[src/rtl/tinyqv_fetch_pkg.sv]
// Shared types and helpers for the TinyQV instruction prefetch path.
// Halfword width and RV32/RVC length decode live here so fetch-side blocks agree.
package tinyqv_fetch_pkg;

    localparam int HW_WIDTH = 16;

    // Low two bits 2'b11 mark a 32-bit instruction; anything else is compressed.
    function automatic logic [1:0] instr_len_of(input logic [HW_WIDTH-1:0] halfword);
        return (halfword[1:0] == 2'b11) ? 2'd2 : 2'd1;
    endfunction

    // Occupancy needs one bit more than the index so that 0..DEPTH all fit.
    function automatic int count_width(input int depth_log2);
        return depth_log2 + 1;
    endfunction

endpackage

[src/rtl/tinyqv_prefetch_buffer.sv]
// Instruction prefetch queue: buffers QSPI halfwords and presents one complete
// RV32/RVC instruction at the head together with its PC.
module tinyqv_prefetch_buffer
    import tinyqv_fetch_pkg::*;
#(
    parameter int DEPTH_LOG2 = 2,
    parameter int ADDR_BITS  = 23
) (
    input  logic                  clk,
    input  logic                  rstn,
    input  logic                  branch,
    input  logic [ADDR_BITS-1:0]  branch_addr,
    input  logic                  instr_fetch_started,
    input  logic                  instr_fetch_stopped,
    input  logic [15:0]           instr_data_in,
    input  logic                  instr_ready,
    input  logic                  instr_consume,
    output logic [ADDR_BITS-1:0]  instr_addr,
    output logic                  instr_fetch_restart,
    output logic                  instr_fetch_stall,
    output logic [31:0]           instr,
    output logic [1:0]            instr_len,
    output logic                  instr_valid,
    output logic [ADDR_BITS-1:0]  instr_pc,
    output logic [DEPTH_LOG2:0]   avail
);

    localparam int DEPTH = 1 << DEPTH_LOG2;
    localparam int CW    = count_width(DEPTH_LOG2);

    logic [HW_WIDTH-1:0]   mem [DEPTH];

    logic [CW-1:0]         rd_reg, rd_next;
    logic [CW-1:0]         wr_reg, wr_next;
    logic [CW-1:0]         count, count_next;
    logic [ADDR_BITS-1:0]  pc_reg, pc_next;
    logic                  fetch_running_reg, fetch_running_next;

    logic [DEPTH_LOG2-1:0] rd_idx, rd_idx_p1, wr_idx;
    logic [HW_WIDTH-1:0]   head_lo, head_hi;
    logic                  wr_en, pop;

    assign rd_idx    = rd_reg[DEPTH_LOG2-1:0];
    // Index arithmetic wraps at DEPTH, so a 32-bit instruction at the last
    // entry takes its upper half from entry 0.
    assign rd_idx_p1 = rd_idx + DEPTH_LOG2'(1);
    assign wr_idx    = wr_reg[DEPTH_LOG2-1:0];
    assign count     = wr_reg - rd_reg;

    assign head_lo   = mem[rd_idx];
    assign head_hi   = mem[rd_idx_p1];

    assign instr_len   = instr_len_of(head_lo);
    assign instr_valid = ((count != '0) && (instr_len == 2'd1)) || (count >= CW'(2));
    assign instr       = (instr_len == 2'd2) ? {head_hi, head_lo} : {16'h0000, head_lo};

    assign wr_en = instr_ready && fetch_running_reg && !branch;
    assign pop   = instr_consume && instr_valid && !branch;

    always_comb begin
        rd_next            = rd_reg;
        wr_next            = wr_reg;
        pc_next            = pc_reg;
        fetch_running_next = fetch_running_reg;
        if (branch) begin
            rd_next            = '0;
            wr_next            = '0;
            pc_next            = branch_addr;
            fetch_running_next = 1'b0;
        end else begin
            if (wr_en) begin
                wr_next = wr_reg + CW'(1);
            end
            if (pop) begin
                rd_next = rd_reg + CW'(instr_len);
                pc_next = pc_reg + ADDR_BITS'(instr_len);
            end
            if (instr_fetch_started) begin
                fetch_running_next = 1'b1;
            end else if (instr_fetch_stopped) begin
                fetch_running_next = 1'b0;
            end
        end
    end

    assign count_next = wr_next - rd_next;

    // Raised a cycle early so the controller has time to stop streaming.
    assign instr_fetch_stall   = (count_next == CW'(DEPTH));
    assign instr_fetch_restart = !fetch_running_reg && !branch;
    assign instr_addr          = pc_reg + ADDR_BITS'(count);
    assign instr_pc            = pc_reg;
    assign avail               = count;

    always_ff @(posedge clk or negedge rstn) begin
        if (!rstn) begin
            rd_reg            <= '0;
            wr_reg            <= '0;
            pc_reg            <= '0;
            fetch_running_reg <= 1'b0;
        end else begin
            rd_reg            <= rd_next;
            wr_reg            <= wr_next;
            pc_reg            <= pc_next;
            fetch_running_reg <= fetch_running_next;
        end
    end

    // Storage carries no reset; the pointers alone decide what is valid.
    always_ff @(posedge clk) begin
        if (wr_en) begin
            mem[wr_idx] <= instr_data_in;
        end
    end

endmodule

[config.mk]
export PLATFORM = asap7
export DESIGN_NAME = tinyqv_prefetch_buffer
export DESIGN_NICKNAME = d
export VERILOG_FILES = /design/src/rtl/tinyqv_fetch_pkg.sv /design/src/rtl/tinyqv_prefetch_buffer.sv
export SDC_FILE = /design/constraint.sdc
export NUM_CORES = 1
export LEC_CHECK = 0
export ABC_AREA = 1
export BUFFER_PORTS_ARGS = -buffer_cell BUFx2_ASAP7_75t_R
export CAP_MARGIN = 30
export CORE_ASPECT_RATIO = 0.75
export CORE_UTILIZATION = 40
export CORNER = WC
export DETAILED_ROUTE_END_ITERATION = 8
export GPL_TIMING_DRIVEN = 0
export SYNTH_ARGS = -nofsm -noshare
export SYNTH_HDL_FRONTEND = slang
export SYNTH_SLANG_ARGS = --single-unit
[constraint.sdc]
# times in ps, capacitances in fF
create_clock -name clk -period 1990 [get_ports clk]
set_clock_uncertainty 15 [all_clocks]
set_input_delay 497.5 -clock clk [delete_from_list [all_inputs] [get_ports clk]]
set_output_delay 497.5 -clock clk [all_outputs]
set_load 10 [all_outputs]
==> results of run 1 <==
==> cell families (layout without fill, tap and decap cells) <==
family	after synthesis	count (layout)	share of synthesized area
AND/OR/NAND/NOR	222	222	0.232
XOR/XNOR	30	30	0.0529
AO/OA/AOI/OAI	243	243	0.286
buffers and inverters	143	290	0.0895
adder cells (fa/ha/maj)	4	4	0.00898
other	1	30	0.000481
flip-flops	94	94	0.330
==> per-stage QoR <==
stage | cells | hold WS, ps | total power, µW | worst slack, ps | utilization
final | 1009 | 91.5 | 320 | 321 | 0.476
after global routing | 1009 | 95.1 | 330 | 268 | 0.476
after CTS | 1009 | 92.2 | 322 | 313 | 0.476
after detailed placement | 993 | 91.3 | 293 | 431 | 0.465
after global placement | 993 | 90.7 | 293 | 433 | 0.465
after floorplan | 766 | 87.6 | 251 | 232 | -
==> worst max-delay path, delay by kind of cell, from the launching register on <==
| kind | cells | cell delay, ps |
|---|---|---|
| fa+ha+maj | 3 | 379 |
| flops | 1 | 144 |
| simple gates | 4 | 216 |
| xor+xnor | 1 | 43 |
| buf+inv | 4 | 270 |
==> metal layers <==
layer / vias up / GRT usage
M1: 2735 / -
M2: 3916 / 0.259
M3: 432 / 0.168
M4: 103 / 0.0202
M5: 0 / 0.0263
M6: 0 / 0
M7: - / 0
==> report_power, final <==
group	leakage, µW	switching [µW]	internal, µW
clock	0.0355	17.0	12.3
combinational	0.817	155	74.4
sequential	0.278	7.58	52.7
total	1.13	179	139
==> layout by cell type (no fill, tap or decap), drive strengths merged <==
cell and instances:
OA211 26, TIEHI 30, AND3 21, INV 106, NAND2 58, OA22 1
BUF 182, OR3 3, XNOR2 2, AOI22 12, CKINVDC 2, AO21 96
AND2 10, OAI21 32, FA 4, NOR2 110, OR4 2, AO22 23
OAI22 3, DFFHQN 64, OR2 1, DFFASRHQN 30, AOI21 12, AND4 2
OA21 35, AND5 1, NOR3 5, NAND3 9, AO221 3, XOR2 28
==> layout make-up <==
| type | instances | area [µm²] | share of cell area |
|---|---|---|---|
| Buffer | 40 | 3.35 | 0.0314 |
| Clock buffer | 11 | 1.43 | 0.0134 |
| Clock inverter | 5 | 0.977 | 0.00914 |
| Inverter | 103 | 4.78 | 0.0447 |
| Multi-Input combinational cell | 499 | 52.7 | 0.493 |
| Sequential cell | 94 | 30.0 | 0.281 |
| Tap cell | 96 | 2.80 | 0.0262 |
| Tie cell | 30 | 1.31 | 0.0123 |
| Timing Repair Buffer | 131 | 9.55 | 0.0893 |
==> final timing paths <==
path,end,from
worst max-delay path,instr_addr[19],rd_reg[1]
worst min-delay path,mem[0][2],mem[0][2]
worst max register to register,instr_pc[20],rd_reg[1]
worst min register to register,mem[0][2],mem[0][2]
max in group asynchronous,instr_pc[8],rstn
min in group asynchronous,fetch_running_reg,rstn
==> reports/summary.txt, run 1 <==
status -> finished clean
Root Buffer -> BUFx4
Nets -> 958
Yosys cell types -> 40
Critical Path End Type -> output port
Inserted Clock Buffers -> 9
largest net degree at the start of global routing -> 31
RSZ-0062 raised after global routing -> no
CTS HTree Levels -> 3
CTS Buffer Depth -> 2
routability cong. -> 0.558
Crit Path Max Fanout -> 10
Yosys reg bits -> 94
# diodes -> 0
Critical Path RT -> 1478 ps
Cell Chain, Critical Path -> INVx3 -> BUFx2 -> BUFx2 -> FAx1 -> FAx1 -> FAx1 -> AND3x1 -> AND3x1 -> NAND2x1 -> NOR2x1 -> XOR2x2 -> BUFx2
drt pass-1 iters -> 3
Avg Vias per Cell -> 7.12
Routed Antenna Nets -> 0
Starting DRT DRC Count -> 130
Worst Hold Path Cells -> 2
Area Overhead vs Synth -> 17.6%
hpwl dp -> 1.81 mm
Port-buffer cells -> 131
clock sinks -> 94
r2r setup slk -> 1055 ps
final setup TNS -> 0 ps
Cell Rows -> 48
post-synth top area cell -> DFFHQNx1
clk slew on worst S/H paths -> 52 ps
Post-CTS Setup Repair Bufs -> 0
first-pass GRT wire length -> 3.49 mm
CTS resizes -> 0
Syn Inst Count -> 737
most frequent cell after synthesis -> NOR2x1
Post-synth ARST share -> 0.319
Fmax -> 599 MHz
max cap viols -> 0
CP max-delay cell -> FAx1
syn_area_per_cell -> 0.123 µm²
final wirelength -> 2.36 mm
Synth warnings -> 1
Die ar. -> 292 µm²
Lkg Pwr -> 1.13 µW
share of cells above drive strength 1 -> 0.347
largest cells by area after synthesis -> DFFHQNx1, DFFASRHQNx1, NOR2x1
core area -> 225 µm²
crit path kind -> flop to output port
final setup fails -> 0
peak per-stage delay on the critical path -> 206 ps
Reg with most FFs -> mem
CTS tree -> built
die width -> 19.4 µm
routed vias -> 7186
Die Ht -> 15.1 µm
PwrDens -> 2990 nW/µm²
Skew-Pair Late Insertion Delay -> 101 ps
Rel. slew slack -> 0.195
total track usage -> 0.0968
Routed WL per cell -> 2.34 µm
CP Data Arrival Time -> 1157 ps
Syn Std Cell Area -> 90.9 µm²
Ports -> 132
M4 WL post-DR -> 185 µm
Final min period -> 1669 ps
filler cell count in the final layout -> 1264
total grt overflow -> 0
final hold vios -> 0
Final Slew Violations -> 0
period utilisation layout -> 0.839
WL M3 -> 1.01 mm
Max Used Layer -> M5
Slew @ Worst Pin -> 258 ps
Hold Crit Class -> flop to flop
placed cell area -> 105 µm²
Hold-fix buffers, CTS -> 0
dominant synthesized flop cell -> DFFHQNx1
Register-to-Register Path Depth -> 13
VDD IR max -> 0.990 mV
startpoint types -> flop
Initial Util -> 0.405
most frequent cells after synthesis -> NOR2x1, AO21x1, INVx1
top-area cell type share of the netlist area -> 0.205
max reg flops -> 64
WL M2 -> 1.08 mm
Remaining DRCs -> 0
Seq/Total Area, Yosys -> 0.330
vias in the first global route -> 6235
fin area -> 107 µm²
(Power assumes the default switching activity.)
==> run 2, diff against run 1 <==
clock period = 1516 ps   (was 1990 ps; I/O delays follow)
==> reports/summary.txt, run 2 (same netlist as run 1, synthesis figures left out) <==
status -> finished clean
Final Slew Violations -> 0 (unchanged)
Rel. slew slack -> 0.287 (+0.0923)
commonest non-fill, non-tap cell in the layout -> BUFx2
Hold Crit Class -> flop to flop
peak per-stage delay on the critical path -> 147 ps (-59 ps)
r2r setup slk -> 787 ps (-268 ps)
# diodes -> 0 (unchanged)
core area -> 225 µm² (unchanged)
Comb power frac -> 0.720 (about the same)
Die ar. -> 292 µm² (unchanged)
Root Buffer -> BUFx4
VDD IR max -> 1.42 mV (+44%)
die width -> 19.4 µm (unchanged)
Inst Count DP -> 993 (unchanged)
switching power share of the total -> 0.559 (-0.00185)
CTS tree -> built
Area Overhead vs Synth -> 18.2%
Routed Antenna Nets -> 0 (unchanged)
final setup fails -> 0 (unchanged)
Nets -> 960 (+0.21%)
Ports -> 132 (unchanged)
CTS resizes -> 0 (unchanged)
Routed WL per cell -> 2.35 µm (+0.18%)
final setup TNS -> 0 ps (unchanged)
Reg with most FFs -> mem
Int Power -> 186 µW (+33%)
Critical Path Most Common Cell -> FAx1
largest net degree at the start of global routing -> 31 (unchanged)
WL M2 -> 1.12 mm (+3.2%)
hpwl dp -> 1.76 mm (-3.0%)
startpoint types -> flop
Critical Path End Type -> output port
most frequent cells in the layout -> BUFx2, NOR2x1, AO21x1, INVx1, DFFHQNx1
CP max-delay cell -> DFFASRHQNx1
RSZ-0062 raised after global routing -> no
period utilisation layout -> 0.888
Die Ht -> 15.1 µm (unchanged)
Lkg Pwr -> 1.15 µW (+1.5%)
drt pass-1 iters -> 3 (unchanged)
CTS Buffer Depth -> 2 (unchanged)
Multi-input gate area -> 52.7 µm² (unchanged)
clock sinks -> 94 (unchanged)
Initial Util -> 0.405 (unchanged)
total track usage -> 0.0971 (+0.000309)
placed cell area -> 105 µm² (+0.31%)
Avg Vias per Cell -> 7.23 (+1.5%)
CP Buf/Inv Count -> 5 (+1)
routability cong. -> 0.557 (about the same)
routed vias -> 7308 (+1.7%)
Remaining DRCs -> 0 (unchanged)
Clock power frac -> 0.093 (about the same)
first-pass GRT wire length -> 3.53 mm (+1.2%)
final hold vios -> 0 (unchanged)
share of cells above drive strength 1 -> 0.349 (+0.00143)
PwrDens -> 3940 nW/µm² (+32%)
Inserted Clock Buffers -> 9 (unchanged)
WL M3 -> 984 µm (-2.4%)
Crit Path Max Fanout -> 10 (unchanged)
Critical Path RT -> 1122 ps (-355 ps)
max reg flops -> 64 (unchanged)
Psw -> 237 µW (+32%)
filler cell count in the final layout -> 1289 (+2.0%)
Skew-Pair Late Insertion Delay -> 100 ps (about the same)
Cell Rows -> 48 (unchanged)
max cap viols -> 0 (unchanged)
Cell Chain, Critical Path -> INVx3 -> BUFx6f -> BUFx12f -> FAx1 -> BUFx3 -> FAx1 -> FAx1 -> AND3x1 -> AND3x1 -> NAND2x1 -> NOR2x1 -> XOR2x2 -> BUFx2
Starting DRT DRC Count -> 139 (+6.9%)
Slew @ Worst Pin -> 228 ps (-29.5 ps)
fin area -> 107 µm² (+0.50%)
CP Data Arrival Time -> 952 ps (-205 ps)
Non-Filler Instances -> 1011 (+0.20%)
CTS HTree Levels -> 3 (unchanged)
Final Util -> 0.478 (+0.00240)
total grt overflow -> 0 (unchanged)
crit path kind -> flop to output port
clk slew on worst S/H paths -> 47 ps (-5 ps)
vias in the first global route -> 6440 (+3.3%)
Fmax -> 743 MHz
Sequential Power Share -> 0.187 (-0.002)
final wirelength -> 2.37 mm (+0.38%)
M4 WL post-DR -> 191 µm (+3.2%)
Min Hold Slack -> 91.5 ps (-0.0396 ps)
critical path's top delay family -> buffers and inverters
Final min period -> 1346 ps
FF+latch area -> 30.0 µm² (unchanged)
Port-buffer cells -> 131 (unchanged)
## run 2: stage by stage
step	setup slack (ps)	total power, µW
finish	170	424
global route	136	436
CTS	43.5	424
detailed placement	160	386
global placement	163	386
floorplan	-52.6	331
## run 2: cell type report
type	count	area share
Sequential cell	94	0.279
Clock inverter	5	0.00923
Clock buffer	11	0.0137
Buffer	40	0.0342
Tie cell	30	0.0122
Tap cell	96	0.0260
Inverter	103	0.0445
Multi-Input combinational cell	499	0.490
Timing Repair Buffer	133	0.0904
## run 2: routing by layer
metal  up-vias  part of all wire  track usage
M7           -                 0            0
M6           0                 0            0
M5           0             0.033       0.0253
M4          92             0.081       0.0233
M3         440              0.41        0.165
M2        4036              0.47        0.262
M1        2740                 -            -
## run 2: power groups by stage
stage	Clock (µW)	Sequential (µW)	Combinational, µW
after floorplan	0	80.5	250
after global placement	0	81.5	305
after detailed placement	0	81.5	305
after CTS	39.7	79.4	305
after global routing	41.5	80.3	315
final	39.4	79.4	305
## run 2: timing repair
item	4_1_cts	5_1_grt
hold buffers	0	0
setup buffers	0	2
endpoints found under the setup margin	0	1
## run 2: final timing paths
path | start | end | depth (start not counted)
worst min register to register | mem[3][10] | mem[3][10] | 2
worst max-delay path | rd_reg[1] | instr_addr[19] | 13
max in group asynchronous | rstn | instr_pc[2] | 1
worst min-delay path | mem[3][10] | mem[3][10] | 2
worst max register to register | rd_reg[1] | instr_pc[13] | 14
min in group asynchronous | rstn | instr_pc[17] | 1
## run 2: worst register-to-register path: stages (launching register included)
cell and delay (ps):
DFFASRHQNx1 144, INVx3 53, BUFx6f 51, BUFx12f 37
FAx1 41, XOR2x2 55, XOR2x2 58, NAND2x1 23
OAI21x1 59, NAND2x2 31, INVx2 24, BUFx6f 37
BUFx12f 32, AOI22x1 25, OAI21x1 16
==> run 3, diff against run 2 <==
RECOVER_POWER = 100   (was not set)
==> reports/summary.txt, run 3 (same netlist as run 1, synthesis figures left out) <==
status -> finished clean
Final min period -> 1385 ps (+39.1 ps)
Post-CTS Setup Repair Bufs -> 0 (unchanged)
clock sinks -> 94 (unchanged)
crit path kind -> flop to output port
Crit Path Max Fanout -> 10 (unchanged)
fin worst setup slack -> 131 ps (-39.1 ps)
critical path's top delay family -> buffers and inverters
period utilisation layout -> 0.914 (+0.0258)
die width -> 19.4 µm (unchanged)
Avg Vias per Cell -> 7.22 (-0.11%)
RSZ-0062 raised after global routing -> no
CP Buf/Inv Count -> 5 (unchanged)
first-pass GRT wire length -> 3.53 mm (unchanged)
Final Slew Violations -> 0 (unchanged)
final hold vios -> 0 (unchanged)
Critical Path Most Common Cell -> FAx1
Inserted Clock Buffers -> 9 (unchanged)
Hold-fix buffers, CTS -> 0 (unchanged)
Fmax -> 722 MHz (-2.8%)
switching power share of the total -> 0.560 (+0.00104)
CTS tree -> built
CP max-delay cell -> DFFASRHQNx1
filler cell count in the final layout -> 1303 (+1.1%)
CTS HTree Levels -> 3 (unchanged)
most frequent cells in the layout -> BUFx2, NOR2x1, INVx1, AO21x1, DFFHQNx1
drt pass-1 iters -> 3 (unchanged)
CTS Buffer Depth -> 2 (unchanged)
Rel. slew slack -> 0.292 (+0.00524)
Nets -> 960 (unchanged)
Critical Path End Type -> output port
Non-Filler Instances -> 1011 (unchanged)
peak per-stage delay on the critical path -> 137 ps (-10 ps)
commonest non-fill, non-tap cell in the layout -> BUFx2
PwrDens -> 3940 nW/µm² (about the same)
Hold Crit Class -> flop to flop
Port-buffer cells -> 131 (unchanged)
Area Overhead vs Synth -> 17.5%
final setup fails -> 0 (unchanged)
# diodes -> 0 (unchanged)
final wirelength -> 2.37 mm (-0.25%)
Reg with most FFs -> mem
vias in the first global route -> 6440 (unchanged)
Skew-Pair Late Insertion Delay -> 100 ps (about the same)
routed vias -> 7300 (-0.11%)
Lkg Pwr -> 1.13 µW (-1.8%)
share of cells above drive strength 1 -> 0.332 (-0.0164)
core area -> 225 µm² (unchanged)
Critical Path RT -> 1122 ps (about the same)
CTS resizes -> 0 (unchanged)
VDD IR max -> 1.42 mV (about the same)
Int Power -> 184 µW (-0.92%)
Cell Chain, Critical Path -> INVx1 -> BUFx6f -> BUFx12f -> FAx1 -> BUFx2 -> FAx1 -> FAx1 -> AND3x1 -> AND3x1 -> NAND2x1 -> NOR2x1 -> XOR2x2 -> BUFx2
Die ar. -> 292 µm² (unchanged)
clk slew on worst S/H paths -> 48 ps (about the same)
Root Buffer -> BUFx4
Ports -> 132 (unchanged)
max cap viols -> 0 (unchanged)
max reg flops -> 64 (unchanged)
Remaining DRCs -> 0 (unchanged)
Psw -> 236 µW (-0.51%)
Sequential Power Share -> 0.187 (about the same)
dpl ws -> 160 ps (unchanged)
Die Ht -> 15.1 µm (unchanged)
total grt overflow -> 0 (unchanged)
Clock power frac -> 0.093 (about the same)
startpoint types -> flop
Cell Rows -> 48 (unchanged)
Initial Util -> 0.405 (unchanged)
total track usage -> 0.0971 (unchanged)
Comb power frac -> 0.719 (about the same)
hpwl dp -> 1.76 mm (unchanged)
Slew @ Worst Pin -> 227 ps (-1.68 ps)
largest net degree at the start of global routing -> 31 (unchanged)
Routed Antenna Nets -> 0 (unchanged)
Routed WL per cell -> 2.34 µm (-0.25%)
Starting DRT DRC Count -> 143 (+2.9%)
routability cong. -> 0.557 (unchanged)
CP Data Arrival Time -> 991 ps (+39 ps)
Inst Count DP -> 993 (unchanged)
==> run 3: area by class of cell <==
class	count	area [µm²]	area share
Multi-Input combinational cell	499	52.7	0.493
Clock inverter	5	0.991	0.00928
Tie cell	30	1.31	0.0123
Timing Repair Buffer	133	9.70	0.0908
Inverter	103	4.55	0.0426
Clock buffer	11	1.47	0.0138
Sequential cell	94	30.0	0.281
Tap cell	96	2.80	0.0262
Buffer	40	3.24	0.0303
==> run 3: path summary, 6_finish.rpt <==
check                                  to  depth (start not counted)  slack, ps  startpoint
hold reg to reg                mem[3][10]                          2         92  mem[3][10]
hold / removal                 mem[3][10]                          2         92  mem[3][10]
setup / recovery           instr_addr[19]                         13        131   rd_reg[1]
min in group asynchronous    instr_pc[17]                          1        292        rstn
setup reg to reg             instr_pc[18]                         14        667   rd_reg[1]
max in group asynchronous     instr_pc[2]                          1       1130        rstn
==> run 3: power by group through the flow <==
stage / logic (µW) / clock network, µW / registers (µW)
CTS: 305 / 39.7 / 79.4
global route: 313 / 41.5 / 79.6
floorplan: 250 / 0 / 80.5
global placement: 305 / 0 / 81.5
finish: 303 / 39.3 / 78.7
detailed placement: 305 / 0 / 81.5
==> run 3: metrics by stage <==
step	TNS, ps	utilization	power, µW	cell area, µm²	hold slack [ps]
floorplan	-52.6	-	331	92.5	87.6
global placement	0	0.467	386	105	91.5
detailed placement	0	0.467	386	105	91.2
CTS	0	0.478	424	107	92.1
global route	0	0.475	434	107	95.0
finish	0	0.475	421	107	91.5
==> run 3: worst reg2reg max path, stage delays in order, from the launching register on <==
cell and delay, ps:
DFFASRHQNx1 137, INVx1 92, BUFx6f 64, BUFx12f 38, FAx1 32, XOR2x2 53
XOR2x2 58, NAND2x1 23, OAI21x1 59, NAND2x2 28, INVx1 30, BUFx2 59
BUFx2 77, AOI22x1 38, OAI21x1 17
==> run 3: routing by layer <==
layer	wire, µm	GRT usage	part of all wire
M2	1110	0.262	0.47
M3	984	0.165	0.42
M4	195	0.0233	0.082
M5	78	0.0253	0.033
M6	0	0	0
M7	0	0	0
